<file path="config.mk">
export PLATFORM = ihp-sg13g2
export DESIGN_NAME = rx_word_deser
export DESIGN_NICKNAME = d
export VERILOG_FILES = /design/src/rtl/rx_word_deser.sv
export SDC_FILE = /design/constraint.sdc
export NUM_CORES = 1
export LEC_CHECK = 0
export BUFFER_PORTS_ARGS = -buffer_cell sg13g2_buf_2
export CAP_MARGIN = 20
export CORE_MARGIN = 35
export CORE_UTILIZATION = 60
export CTS_CLUSTER_SIZE = 8
export DETAILED_ROUTE_END_ITERATION = 16
export GPL_TIMING_DRIVEN = 0
export PLACE_DENSITY = 0.89
export SLEW_MARGIN = 20
export SYNTH_ARGS = -nofsm -noshare
export SYNTH_HDL_FRONTEND = slang
export SYNTH_SLANG_ARGS = --single-unit
</file>
<file path="constraint.sdc">
create_clock -name clk -period 2.6 [get_ports clk]
set_input_delay 0.13 -clock clk [delete_from_list [all_inputs] [get_ports clk]]
set_output_delay 0.13 -clock clk [all_outputs]
set_load 0.1 [all_outputs]
</file>
<file path="src/rtl/rx_word_deser.sv">
// rx_word_deser: bipolar RZ bit deserializer with hold-until-ack word output.
// Optional odd-parity check on committed words under RX_PARITY_CHK_EN.
module rx_word_deser #(
  parameter int NBIT = 32,
  parameter int CW   = 6
) (
  input  logic            clk,
  input  logic            rst,
  input  logic            ce,
  input  logic            res,
  input  logic            RXP,
  input  logic            RXN,
  input  logic            ack,
  output logic [NBIT-1:0] data,
  output logic            word_rdy,
  output logic            err_len,
  output logic            err_code,
  output logic            ovr,
  output logic            par_err
);
  typedef enum logic [1:0] {SYNC, IDLE, RECV, DISC} state_t;
  state_t          r_st, w_nx;
  logic            r_tp, r_tn;
  logic [NBIT-1:0] r_sr;
  logic [CW-1:0]   r_cnt;
  logic            w_pb, w_nb, w_code, w_gap, w_pulse, w_full;
  logic            w_shift, w_commit, w_lerr;
  assign w_pb    = RXP & ~r_tp;
  assign w_nb    = RXN & ~r_tn;
  assign w_code  = RXP & RXN;
  assign w_gap   = ce & res;
  // a gap outranks any edge in the same sample; a both-lines sample is never a bit
  assign w_pulse = ce & ~res & ~w_code & (w_pb ^ w_nb);
  assign w_full  = r_cnt == CW'(NBIT);
  always_comb begin
    w_nx     = r_st;
    w_shift  = 1'b0;
    w_commit = 1'b0;
    w_lerr   = 1'b0;
    case (r_st)
      SYNC: w_nx = w_gap ? IDLE : SYNC;
      IDLE: begin
        w_nx    = w_pulse ? RECV : IDLE;
        w_shift = w_pulse;
      end
      RECV: begin
        w_nx     = w_gap ? IDLE : (w_pulse & w_full) ? DISC : RECV;
        w_commit = w_gap & w_full;
        w_lerr   = w_gap & ~w_full;
        w_shift  = ~w_gap & w_pulse & ~w_full;
      end
      DISC: begin
        w_nx   = w_gap ? IDLE : DISC;
        w_lerr = w_gap;
      end
      default: w_nx = SYNC;
    endcase
  end
  always_ff @(posedge clk) begin
    if (rst) begin
      r_st     <= SYNC;
      r_tp     <= 1'b0;
      r_tn     <= 1'b0;
      r_sr     <= '0;
      r_cnt    <= '0;
      data     <= '0;
      word_rdy <= 1'b0;
      err_len  <= 1'b0;
      err_code <= 1'b0;
      ovr      <= 1'b0;
    end else begin
      r_st <= w_nx;
      if (ce) begin
        r_tp <= RXP;
        r_tn <= RXN;
      end
      if (w_shift) r_sr <= {w_pb, r_sr[NBIT-1:1]};
      r_cnt    <= w_shift ? r_cnt + CW'(1) : (w_nx == IDLE ? '0 : r_cnt);
      err_code <= ce & w_code;
      err_len  <= w_lerr;
      // commit outranks a coincident ack, and an acked overwrite is not an overrun
      word_rdy <= w_commit | (word_rdy & ~ack);
      ovr      <= ~ack & (ovr | (w_commit & word_rdy));
      if (w_commit) data <= r_sr;
    end
  end
`ifdef RX_PARITY_CHK_EN
  always_ff @(posedge clk) begin
    if (rst) par_err <= 1'b0;
    else if (w_commit) par_err <= ~(^r_sr);
  end
`else
  assign par_err = 1'b0;
`endif
endmodule

</file>
<file path="ihp-sg13g2_excerpts/config.mk">
# Excerpt of ihp-sg13g2/config.mk
# A value set with ?= is a default, which the design's own settings replace.
export DONT_USE_CELLS += \
sg13g2_lgcp_1 \
sg13g2_sighold \
sg13g2_slgcp_1 \
sg13g2_dfrbp_2
export CORE_MARGIN ?= 17.5
export PLACE_DENSITY ?= 0.65
export MIN_ROUTING_LAYER    ?= Metal2
export MAX_ROUTING_LAYER    ?= Metal5
</file>
<file path="ihp-sg13g2_excerpts/tech.lef">
# Excerpt of ihp-sg13g2/lef/sg13g2_tech.lef
LAYER Metal1
  TYPE ROUTING ;
  DIRECTION HORIZONTAL ;
  PITCH 0.42 ;
  WIDTH 0.16 ;
END Metal1
LAYER Metal2
  TYPE ROUTING ;
  DIRECTION VERTICAL ;
  PITCH 0.48 ;
  WIDTH 0.20 ;
END Metal2
LAYER Metal3
  TYPE ROUTING ;
  DIRECTION HORIZONTAL ;
  PITCH 0.42 ;
  WIDTH 0.20 ;
END Metal3
LAYER Metal4
  TYPE ROUTING ;
  DIRECTION VERTICAL ;
  PITCH 0.48 ;
  WIDTH 0.20 ;
END Metal4
LAYER Metal5
  TYPE ROUTING ;
  DIRECTION HORIZONTAL ;
  PITCH 0.42 ;
  WIDTH 0.20 ;
END Metal5
# Excerpt of ihp-sg13g2/lef/sg13g2_stdcell.lef
SITE CoreSite
  CLASS CORE ;
  SIZE 0.48 BY 3.78 ;
END CoreSite
</file>
<file path="ihp-sg13g2_excerpts/setRC.tcl">
# Excerpt of ihp-sg13g2/setRC.tcl
# kohm/um and pF/um, for estimates until the routed wires are extracted.
set_layer_rc -layer Metal2 -resistance 2.53519E-03 -capacitance 1.69121E-04
set_layer_rc -layer Metal3 -resistance 1.54329E-03 -capacitance 1.82832E-04
set_layer_rc -layer Metal4 -resistance 6.31424E-04 -capacitance 1.66454E-04
set_layer_rc -layer Metal5 -resistance 6.84051E-04 -capacitance 8.57431E-05
set_wire_rc -signal -resistance 2.07259E-03 -capacitance 1.73072E-04
set_wire_rc -clock -resistance 2.48603E-03 -capacitance 1.44812E-04
</file>
<file path="ihp-sg13g2_excerpts/cells.lib">
/* An excerpt, not the whole library; the values are those that the flow read. Cells: for some kinds
   of gate, the type with the most total area after synthesis (run 1). It also covers part of the
   worst setup path after layout (run 1). Delay tables are given for some arcs of that path.
   Everything else is left out. */
/* ihp-sg13g2/lib/sg13g2_stdcell_typ_1p20V_25C.lib */
library (sg13g2_stdcell_typ_1p20V_25C) {
  delay_model : table_lookup;
  capacitive_load_unit (1,pf);
  leakage_power_unit : "1pW";
  time_unit : "1ns";
  voltage_unit : "1V";
  input_threshold_pct_fall : 50;
  input_threshold_pct_rise : 50;
  nom_temperature : 25;
  nom_voltage : 1.2;
  output_threshold_pct_fall : 50;
  output_threshold_pct_rise : 50;
  slew_lower_threshold_pct_fall : 20;
  slew_lower_threshold_pct_rise : 20;
  slew_upper_threshold_pct_fall : 80;
  slew_upper_threshold_pct_rise : 80;
  operating_conditions (sg13g2_stdcell_typ_1p20V_25C) {
    process : 1;
    temperature : 25;
    voltage : 1.2;
  }
  lu_table_template (TIMING_DELAY_7x7ds1) {
    variable_1 : input_net_transition;
    variable_2 : total_output_net_capacitance;
  }
  cell (sg13g2_a21oi_2) {
    area : 14.5152;
    cell_leakage_power : 228.946;
    pin (Y) {
      direction : "output";
      function : "!((A1*A2)+B1)";
    }
    pin (A1) {
      direction : "input";
      capacitance : 0.00581304;
    }
    pin (A2) {
      direction : "input";
      capacitance : 0.00608028;
    }
    pin (B1) {
      direction : "input";
      capacitance : 0.00564011;
    }
  }
  cell (sg13g2_dfrbpq_1) {
    area : 48.9888;
    cell_leakage_power : 510.516;
    pin (Q) {
      direction : "output";
      function : "IQ";
    }
    pin (CLK) {
      direction : "input";
      capacitance : 0.00276968;
    }
    pin (D) {
      direction : "input";
      capacitance : 0.00141962;
    }
    pin (RESET_B) {
      direction : "input";
      capacitance : 0.00508666;
    }
    ff (IQ,IQN) {
      clear : "RESET_B'";
      clocked_on : "CLK";
      next_state : "D";
    }
  }
  cell (sg13g2_nand2_1) {
    area : 7.2576;
    cell_leakage_power : 81.2456;
    pin (Y) {
      direction : "output";
      function : "!(A*B)";
    }
    pin (A) {
      direction : "input";
      capacitance : 0.00288593;
    }
    pin (B) {
      direction : "input";
      capacitance : 0.00297812;
    }
  }
  cell (sg13g2_nand3_1) {
    area : 9.072;
    pin (Y) {
      direction : "output";
      function : "!(A*B*C)";
      timing () {
        related_pin : "A";
        timing_sense : negative_unate;
        timing_type : combinational;
        cell_fall (TIMING_DELAY_7x7ds1) {
          index_1 ("0.0186, 0.0966, 0.174, 0.3294, 0.6408, 1.263, 2.5074");
          index_2 ("0.001, 0.0234, 0.039, 0.0648, 0.108, 0.18, 0.3");
          values ( \
            "0.0439296, 0.180243, 0.273306, 0.426913, 0.684112, 1.11264, 1.82685", \
            "0.0694206, 0.217081, 0.310674, 0.464647, 0.722055, 1.15111, 1.86538", \
            "0.0856332, 0.252329, 0.347774, 0.502035, 0.759518, 1.18809, 1.90242", \
            "0.108146, 0.311207, 0.416124, 0.575859, 0.834069, 1.2623, 1.97746", \
            "0.140848, 0.401689, 0.527262, 0.708536, 0.98259, 1.41476, 2.12781", \
            "0.187646, 0.531913, 0.692326, 0.915855, 1.23504, 1.70455, 2.43509", \
            "0.254861, 0.712685, 0.926169, 1.21319, 1.61689, 2.17871, 2.99382" \
          );
        }
      }
    }
    pin (A) {
      direction : "input";
      capacitance : 0.00287977;
    }
    pin (B) {
      direction : "input";
      capacitance : 0.00300949;
    }
    pin (C) {
      direction : "input";
      capacitance : 0.00297917;
    }
  }
  cell (sg13g2_nor2b_2) {
    area : 12.7008;
    pin (Y) {
      direction : "output";
      function : "!(A+!B_N)";
      timing () {
        related_pin : "A";
        timing_sense : negative_unate;
        timing_type : combinational;
        cell_rise (TIMING_DELAY_7x7ds1) {
          index_1 ("0.0186, 0.0966, 0.174, 0.3294, 0.6408, 1.263, 2.5074");
          index_2 ("0.001, 0.0468, 0.078, 0.1296, 0.216, 0.36, 0.6");
          values ( \
            "0.0307219, 0.166918, 0.257092, 0.405377, 0.653767, 1.06762, 1.75655", \
            "0.0513053, 0.202243, 0.292557, 0.441398, 0.690123, 1.10406, 1.79484", \
            "0.0617032, 0.235822, 0.327424, 0.476224, 0.724669, 1.13937, 1.82792", \
            "0.0761514, 0.293664, 0.394833, 0.548381, 0.797729, 1.21153, 1.90119", \
            "0.0947806, 0.380969, 0.505954, 0.681406, 0.944173, 1.36145, 2.05083", \
            "0.118572, 0.500238, 0.662401, 0.883606, 1.19224, 1.64553, 2.34493", \
            "0.148311, 0.654464, 0.874507, 1.16672, 1.56439, 2.11179, 2.89584" \
          );
        }
      }
    }
    pin (A) {
      direction : "input";
      capacitance : 0.00567165;
    }
    pin (B_N) {
      direction : "input";
      capacitance : 0.00268047;
    }
  }
}
</file>
# The excerpt's cells in the synthesized netlist (run 1)
[synth_cell_usage]
columns = ["lib_cell", "count", "total_area_um2"]
rows = [
  ["dfrbpq_1", 78, 3821.1],
  ["nand2_1", 107, 776.6],
  ["a21oi_2", 30, 435.5],
  ["nand3_1", 9, 81.6],
  ["nor2b_2", 1, 12.7],
  ["other types (25)", 147, 1446.0],
  ["all cells", 372, 6573.5],
]

# Cell delays on the worst setup path of the routed design (run 1)
# Extracted parasitics: loads include the wires, and delays are computed at the effective capacitance, not at the whole load.
[layout_launch]
kind = "register to register"
launch_clk_at_ns = 0.3318
[layout_arcs]
columns = ["lib_cell", "arc", "edge_in_out", "wire_delay_in_ns", "input_transition_ns", "load_cap_pF", "cell_delay_ns"]
rows = [
  ["dfrbpq_1", "CLK->Q", "rise->fall", 0.0000, 0.0345, 0.0336, 0.2388],
  ["nor2b_2", "A->Y", "fall->rise", 0.0011, 0.1084, 0.0076, 0.0751],
  ["nand3_1", "A->Y", "rise->fall", 0.0001, 0.0630, 0.0226, 0.1960],
  ["nor4_2", "C->Y", "fall->rise", 0.0004, 0.2053, 0.0499, 0.4448],
  ["buf_8", "A->X", "rise->rise", 0.0002, 0.4620, 0.0204, 0.1835],
  ["buf_1", "A->X", "rise->rise", 0.0001, 0.0430, 0.0654, 0.2423],
  ["nand2_2", "B->Y", "rise->fall", 0.0012, 0.2701, 0.0092, 0.1085],
  ["a21oi_2", "A1->Y", "fall->rise", 0.0001, 0.0664, 0.0069, 0.0758],
]
[layout_path_end]
arrival_time_ns = 1.8998
required_time_ns = 2.7989
slack_ns = 0.8991

==> results_dict.tcl, run 1 <==
set metrics [dict create \
    setup_viol 0 \
    dpl_worst_slack_ns 0.915 \
    min_from "res" \
    core_area_um2 10200 \
    path_max_fanout 8 \
    status "finished with violations" \
    synth_top_area_share_pct 58.1 \
    synthCells 372 \
    synthToLayoutAreaGrowth_pct 23.8 \
    nets 542 \
    cts_buffer_depth 2 \
    cts_tree "built" \
    r2r-start "r_cnt[0]" \
    leakage_nw 178 \
    start_util_pct 64.2 \
    drt_wl_total_mm 12.3 \
    overflow 0 \
    gp_congestion 0.517 \
    synthTopCellsByArea "dfrbpq_1, nand2_1, a21oi_2" \
    syn_area_um2 6570 \
    grt_max_degree 17 \
    ioPinCount 44 \
    taps 0 \
    cp_slowest_stage_delay_ns 0.44 \
    drc_errors 0 \
    power_mw 2.46 \
    peakVddDrop_v 0.00474 \
    post-route-period-util_pct 65.4 \
    syn_avg_cell_area_um2 17.7 \
    place_hpwl_mm 9.57 \
    relSlewSlack_pct 81.6 \
    synth_cell_type_count 30 \
    maxCapViolCount 0 \
    post-cts-setup-buffer-count 0 \
    vias 2890 \
    synth_area_leader_cell "dfrbpq_1" \
    critPathRequiredTime_ns 2.80 \
    placementRows 26 \
    tns_ns 0 \
    drive_above_1_share_pct 23.9 \
    die_w_um 175 \
    clk_latency_ns 0.33 \
    cp.arrival_ns 1.90 \
    finalHoldViolCount 0 \
    gr-usage-all-layers_pct 5.58 \
    min_period_ns 1.70 \
    hp-class "in2reg" \
    clkTransAtPathRegs_ns 0.03 \
    slowest_stage "nor4_2" \
    endpoint_kind "flip-flop" \
    grt_pass1_wl_mm 19.7 \
    via_per_inst 5.40 \
    drt_iter0_drc 152 \
    path_cells "nor2b_2 -> nand3_1 -> nor4_2 -> buf_8 -> buf_1 -> nand2_2 -> a21oi_2" \
    drv_fanout 1 \
    reg2reg_to "data[24]" \
    drtAntennaViolNets 0 \
    wl_per_cell_um 22.9 \
    worst_slew_pin_slew_ns 0.462 \
    critical_path_class "reg2reg" \
    fmax_mhz 588 \
    diodes 0 \
    cts_made_buffers 17 \
    antenna_found_initial 0 \
    postPlaceCellArea_um2 7660 \
    setup_slack_ns 0.899 \
    grt_pass1_vias 2974 \
    rsz0062_at_grt "false" \
    clock_sinks 78 \
    seq_area_frac_synth_pct 58.1 \
    port_buffers 41 \
    fin_area_um2 8140 \
    ys_warn_count 1 \
    power.density_nw_per_um2 302 \
    rrSetupSlack_ns 0.90 \
    ys_seq_elements 78 \
    slew_violations 0 \
    root_buffer "buf_4" \
    fin_skew_ns 0.00496 \
    violations "max-fanout violations" \
    die-height_um 175 \
    reg2reg_depth 7 \
    cts_resized 0 \
    hold_end "err_len" \
    worst_setup_path_start_kind "flip-flop" \
    die-area_um2 30500 \
    holdWs_ns 0.0862 \
    drt-pass1-iter-count 4 \
    htree_levels 4 \
    min_path_cells 3 \
]
placed cells by master, fill, tap and decap left out, types with 2 or more instances in the layout:
cell type	count
a22oi_1	2
dlygate4sd3_1	5
dfrbpq_1	78
nor2_2	2
buf_8	19
and2_1	3
nor3_1	4
a21oi_2	30
nand2_1	107
nor2b_1	4
buf_1	40
tiehi	78
a21oi_1	42
nand3_1	9
buf_2	44
nand2b_1	4
or4_1	3
nor2_1	6
inv_1	6
nand4_1	8
nand2_2	30
worst max-delay path: cells and delay by family (launching register included):
family / cells / cell delay [ns]
buffers and inverters: 2 / 0.42
DFF: 1 / 0.24
AOI/OAI and AO/OA: 1 / 0.08
and+or+nand+nor: 4 / 0.83
report_power, final:
part	switching, mW	internal, mW
clock network	0.297	0.465
logic	0.0500	0.0179
registers	0.00238	1.63
metrics by stage:
step | std cells | util, %
floorplan | 449 | -
global placement | 490 | 73.3
detailed placement | 511 | 74.8
CTS | 535 | 79.5
global route | 535 | 79.5
finish | 535 | 79.5
layout make-up:
type | instances | area [µm²]
repair buffers | 67 | 606
tie cells | 79 | 573
fillers | 411 | 2100
clock buffers | 17 | 392
clock inverters | 2 | 10.9
multi-input cells | 263 | 2480
flip-flops and latches | 78 | 3820
inverters | 4 | 21.8
plain buffers | 25 | 236
layer usage:
layer,up-vias,wire length [µm],part of all wire [%],track usage (%)
Metal3,66,5000,41,8.29
Metal5,-,0,0,0
Metal2,1277,6870,56,14.7
Metal1,1547,-,-,-
Metal4,0,384,3.1,0
worst max path at each step:
stage | to | depth (start not counted) | startpoint
after CTS | data[19] | 7 | r_cnt[5]
after global routing | data[19] | 7 | r_cnt[5]
after global placement | data[19] | 6 | r_cnt[0]
final | data[24] | 7 | r_cnt[0]
after floorplan | data[10] | 6 | r_cnt[5]
after detailed placement | data[19] | 7 | r_cnt[5]
synthesized netlist by cell type (all sizes together):
library cell	number
tiehi	1
nand2	137
nor2	8
nand2b	4
a22oi	2
o21ai	1
a21oi	72
tielo	1
nor4	2
nand4	8
nor3	4
nand3	9
inv	4
or4	3
buf	25
dfrbpq	78
and2	3
xor2	1
and4	1
xnor2	1
nor2b	5
or2	1
mux2	1
what timing repair did:
item,CTS,global route
endpoints found under the setup margin,0,0
hold buffers,5,0
hold endpoints to repair,5,0
logic make-up (layout without fill, tap and decap cells):
kind of cell | Yosys count | after routing | share of synthesized area, %
XOR/XNOR | 2 | 2 | 0.442
AO/OA/AOI/OAI | 75 | 75 | 12.9
buffers and inverters | 29 | 115 | 3.92
other | 2 | 79 | 0.221
flip-flops | 78 | 78 | 58.1
multiplexers | 1 | 1 | 0.276
AND/OR/NAND/NOR | 185 | 185 | 24.1
state kept, by name, summed over array words and instances (netlist names):
signal and cells:
data 32, r_sr 32, r_cnt 6, r_st 2
err_code 1, err_len 1, ovr 1, r_tn 1
r_tp 1, word_rdy 1
No activity file was read; power rests on OpenSTA's default activity.
==> inputs of run 2 (changes only) <==
--- a/config.mk
+++ b/config.mk
@@ -8,11 +8,11 @@
 export BUFFER_PORTS_ARGS = -buffer_cell sg13g2_buf_2
 export CAP_MARGIN = 20
 export CORE_MARGIN = 35
-export CORE_UTILIZATION = 60
+export CORE_UTILIZATION = 58
 export CTS_CLUSTER_SIZE = 8
 export DETAILED_ROUTE_END_ITERATION = 16
 export GPL_TIMING_DRIVEN = 0
-export PLACE_DENSITY = 0.89
+export PLACE_DENSITY = 0.87
 export SLEW_MARGIN = 20
 export SYNTH_ARGS = -nofsm -noshare
 export SYNTH_HDL_FRONTEND = slang
==> constraint.sdc (replaced) <==
create_clock -name clk -period 1.7 [get_ports clk]
set_input_delay 0.085 -clock clk [delete_from_list [all_inputs] [get_ports clk]]
set_output_delay 0.085 -clock clk [all_outputs]
set_load 0.1 [all_outputs]
==> results_dict.tcl, run 2 (same netlist as run 1, synthesis figures left out) <==
set metrics [dict create \
    clkTransAtPathRegs_ns 0.03 \
    setup.worst_path.start "r_st[0]" \
    dpl_worst_slack_ns -0.00296 \
    overflow 0 \
    cts_made_buffers 17 \
    slowest_stage "dfrbpq_1" \
    endpoint_kind "flip-flop" \
    r2r-start "r_st[0]" \
    antenna_found_initial 0 \
    fillCellCount 464 \
    crit_top_cell "buf_2" \
    synthToLayoutAreaGrowth_pct 24.5 \
    drtAntennaViolNets 0 \
    port_buffers 41 \
    die-height_um 176 \
    via_per_inst 5.39 \
    holdWs_ns 0.0520 \
    die_w_um 176 \
    diodes 0 \
    critical_path_class "reg2reg" \
    path_cells "nor2b_2 -> or2_1 -> and4_1 -> buf_2 -> buf_2 -> buf_2 -> buf_2 -> nand2_1 -> a21oi_1" \
    grt_max_degree 17 \
    critPathRequiredTime_ns 1.90 \
    maxCapViolCount 0 \
    drc_errors 0 \
    placementRows 27 \
    grt_pass1_vias 2909 \
    wl_per_cell_um 23.3 \
    finalHoldViolCount 0 \
    violations "max-fanout violations" \
    core_area_um2 10800 \
    fmax_mhz 630 \
    worst_slew_pin_slew_ns 0.275 \
    drt_wl_total_mm 12.5 \
    drt-pass1-iter-count 4 \
    die-area_um2 31100 \
    place_hpwl_mm 9.67 \
    drt_iter0_drc 193 \
    fin_skew_ns 0.00651 \
    root_buffer "buf_4" \
    ioPinCount 44 \
    cp_slowest_stage_delay_ns 0.28 \
    post-route-period-util_pct 93.3 \
    htree_levels 4 \
    leakage_nw 215 \
    path_max_fanout 8 \
    slew_violations 0 \
    nets 544 \
    clock_sinks 78 \
    drv_fanout 1 \
    relSlewSlack_pct 89.0 \
    gr-usage-all-layers_pct 5.50 \
    vias 2895 \
    gp_congestion 0.485 \
    peakVddDrop_v 0.00520 \
    min_period_ns 1.59 \
    cts_tree "built" \
    start_util_pct 60.7 \
    setup_viol 0 \
    rrSetupSlack_ns 0.11 \
    cts_buffer_depth 2 \
    power.density_nw_per_um2 462 \
    drive_above_1_share_pct 24.8 \
    status "finished with violations" \
    final_common_cell "nand2_1" \
    cp.arrival_ns 1.79 \
    setup_slack_ns 0.114 \
    grt_pass1_wl_mm 19.5 \
    layout_common_cells "nand2_1, dfrbpq_1, tiehi" \
    reg2reg_depth 9 \
    hp-class "in2reg" \
    reg2reg_to "r_sr[2]" \
    worstSetupEndpoint "r_sr[2]" \
    taps 0 \
    worst_setup_path_start_kind "flip-flop" \
    clk_latency_ns 0.33 \
    reg_top3 "data x32, r_sr x32, r_cnt x6" \
]
-- run 2: repair_timing --
| item | CTS | global route |
|---|---|---|
| pin swaps | 1 | 0 |
| gates cloned | 0 | 0 |
| setup endpoints to repair | 14 | 16 |
| hold endpoints to repair | 5 | 0 |
| hold buffers | 5 | 0 |
| resized for setup | 1 | 3 |
| setup buffers | 2 | 0 |
-- run 2: how the worst min path moves through the flow --
stage	start	end	slack, ns	depth (start not counted)
final	rst	r_cnt[0]	0.05	4
after global routing	res	err_len	0.04	3
after CTS	rst	r_cnt[0]	0.03	4
after detailed placement	ack	ovr	0.21	2
after global placement	ack	ovr	0.21	2
after floorplan	ack	ovr	0.14	1
-- run 2: metal layers --
layer | GRT usage [%] | up-vias | routed length (µm)
Metal1 | - | 1548 | -
Metal2 | 14.6 | 1278 | 7130
Metal4 | 0.183 | 0 | 416
Metal5 | 0 | - | 0
Metal3 | 7.94 | 69 | 4970
-- run 2: power by group --
part,internal [mW],total (mW),switching (mW)
logic,0.0281,0.104,0.0760
clock network,0.712,1.18,0.469
registers,2.49,2.49,0.00410
-- run 2: area by class of cell --
type,instances,area (µm²),area share [%]
sequential,78,3820,46.7
multi-input combinational,263,2480,30.4
timing repair buffer,69,642,7.85
tie,79,573,7.01
clock buffer,17,392,4.79
buffer,25,236,2.88
inverter,4,21.8,0.266
clock inverter,2,10.9,0.133
-- run 2: worst max-delay path, delay by kind of cell (launching register included) --
| family | cells | cell delay, ns |
|---|---|---|
| compound gates | 1 | 0.08 |
| buf+inv | 4 | 0.49 |
| flops | 1 | 0.28 |
| simple gates | 4 | 0.61 |
-- run 2: through the flow --
stage               util, %  instance area (µm²)  std cells  TNS (ns)  power (mW)
detailed placement     70.7                 7660        511  -0.00840        2.61
finish                 75.6                 8180        537         0        3.78
floorplan                 -                 7130        449         0        2.58
global route           75.6                 8180        537  -0.00799        3.87
global placement       69.3                 7500        490         0        2.60
CTS                    75.5                 8170        537         0        3.79
==> inputs of run 3 (changes only) <==
--- a/config.mk
+++ b/config.mk
@@ -8,12 +8,11 @@
 export BUFFER_PORTS_ARGS = -buffer_cell sg13g2_buf_2
 export CAP_MARGIN = 20
 export CORE_MARGIN = 35
-export CORE_UTILIZATION = 58
+export CORE_UTILIZATION = 53
 export CTS_CLUSTER_SIZE = 8
 export DETAILED_ROUTE_END_ITERATION = 16
 export GPL_TIMING_DRIVEN = 0
-export PLACE_DENSITY = 0.87
-export SLEW_MARGIN = 20
+export PLACE_DENSITY = 0.81
 export SYNTH_ARGS = -nofsm -noshare
 export SYNTH_HDL_FRONTEND = slang
 export SYNTH_SLANG_ARGS = --single-unit
==> results_dict.tcl, run 3 (same netlist as run 1, synthesis figures left out) <==
set metrics [dict create \
    die-height_um 181 \
    slowest_stage "dfrbpq_1" \
    worst_slew_pin_slew_ns 0.284 \
    clock_sinks 78 \
    taps 0 \
    tns_ns 0 \
    reg2reg_to "r_sr[30]" \
    final_common_cell "nand2_1" \
    cts_made_buffers 17 \
    root_buffer "buf_4" \
    reg_top3 "data x32, r_sr x32, r_cnt x6" \
    rrSetupSlack_ns 0.16 \
    ioPinCount 44 \
    violations "max-fanout violations" \
    hold_end "err_len" \
    status "finished with violations" \
    overflow 0 \
    grt_pass1_vias 2975 \
    grt_max_degree 17 \
    port_buffers 41 \
    synthToLayoutAreaGrowth_pct 24.3 \
    cts_tree "built" \
    min_path_cells 3 \
    diodes 0 \
    clk_latency_ns 0.33 \
    die-area_um2 32900 \
    drt_iter0_drc 141 \
    worst_setup_path_start_kind "flip-flop" \
    path_cells "nor2b_1 -> or2_1 -> and4_1 -> buf_2 -> buf_2 -> buf_2 -> buf_2 -> nand2_1 -> a21oi_1" \
    peakVddDrop_v 0.00427 \
    cp.arrival_ns 1.74 \
    drt-pass1-iter-count 4 \
    drive_above_1_share_pct 24.6 \
    clkTransAtPathRegs_ns 0.03 \
    min_period_ns 1.54 \
    placementRows 28 \
    drtAntennaViolNets 0 \
    slew_violations 0 \
    cts_buffer_depth 2 \
    drt_wl_total_mm 12.0 \
    drv_fanout 1 \
    htree_levels 4 \
    start_util_pct 56.0 \
    fin_skew_ns 0.00432 \
    critical_path_class "reg2reg" \
    min_from "res" \
    leakage_nw 265 \
    r2r-start "r_st[0]" \
    relSlewSlack_pct 88.7 \
    critPathBufInv 4 \
    crit_top_cell "buf_2" \
    via_per_inst 5.23 \
    vias 2804 \
    place_hpwl_mm 9.67 \
    finalHoldViolCount 0 \
    maxCapViolCount 0 \
    wl_per_cell_um 22.4 \
    cp_slowest_stage_delay_ns 0.25 \
    antenna_found_initial 0 \
    nets 543 \
    gr-usage-all-layers_pct 5.05 \
    path_max_fanout 8 \
    endpoint_kind "flip-flop" \
    rsz0062_at_grt "false" \
    drc_errors 0 \
    setup_viol 0 \
    gp_congestion 0.498 \
    reg2reg_depth 9 \
    critPathRequiredTime_ns 1.90 \
    core_area_um2 11700 \
    fmax_mhz 649 \
    post-route-period-util_pct 90.6 \
    die_w_um 181 \
    grt_pass1_wl_mm 19.2 \
    holdWs_ns 0.0437 \
    power.density_nw_per_um2 462 \
    hp-class "in2reg" \
    cpLargestDelayFamily "simple AND/OR/NAND/NOR gates" \
    layout_common_cells "nand2_1, dfrbpq_1, tiehi" \
    fillCellCount 568 \
]
==> run 3: metrics by stage <==
step / setup slack, ns / instance area (µm²) / power, mW / util [%] / cells
3_3_place_gp: 0.274 / 7500 / 2.60 / 63.9 / 490
2_1_floorplan: 0.510 / 7130 / 2.58 / - / 449
4_1_cts: 0.00517 / 8140 / 3.79 / 69.4 / 535
5_1_grt: 0.0570 / 8170 / 3.88 / 69.6 / 536
6_report: 0.160 / 8170 / 3.77 / 69.6 / 536
3_5_place_dp: 0.00517 / 7660 / 2.61 / 65.2 / 511
==> run 3: area by class of cell <==
class	count	area [µm²]	share of cell area [%]
tie	79	573	7.02
inverter	4	21.8	0.266
sequential	78	3820	46.8
timing repair buffer	68	635	7.77
buffer	25	236	2.89
clock inverter	2	10.9	0.133
clock buffer	17	392	4.80
multi-input combinational	263	2480	30.4
==> run 3: worst max path at each step <==
stage | to | from | cells past startpoint | slack (ns)
6_report | r_sr[30] | r_st[0] | 9 | 0.16
5_1_grt | r_sr[16] | r_st[0] | 9 | 0.06
4_1_cts | data[19] | r_cnt[0] | 7 | 0.005
3_5_place_dp | data[19] | r_cnt[0] | 7 | 0.005
3_3_place_gp | data[19] | r_cnt[0] | 6 | 0.27
2_1_floorplan | data[10] | r_cnt[5] | 6 | 0.51
==> run 3: per-layer routing <==
| layer | vias to the layer above | wire (µm) | global-route usage (%) | part of all wire (%) |
|---|---|---|---|---|
| Metal3 | 40 | 5170 | 7.99 | 43 |
| Metal5 | - | 0 | 0 | 0 |
| Metal2 | 1220 | 6680 | 12.7 | 56 |
| Metal1 | 1544 | - | - | - |
| Metal4 | 0 | 178 | 0 | 1.5 |
==> run 3: power breakdown <==
part / total, mW / switching, mW / internal [mW]
clock network: 1.18 / 0.464 / 0.712
logic: 0.104 / 0.0759 / 0.0277
registers: 2.49 / 0.00358 / 2.49
total: 3.77 / 0.543 / 3.23
==> run 3: worst reg2reg max path: stages (launching register included) <==
cell,delay [ns]
dfrbpq_1,0.25
nor2b_1,0.18
or2_1,0.14
and4_1,0.18
buf_2,0.11
buf_2,0.14
buf_2,0.12
buf_2,0.13
nand2_1,0.08
a21oi_1,0.08
==> run 3: timing repair <==
item / CTS / global route
hold endpoints to repair: 5 / 0
setup buffers: 0 / 1
endpoints found under the setup margin: 5 / 40
hold buffers: 5 / 0
pin swaps: 1 / 1
gates cloned: 0 / 0
resized for setup: 0 / 3
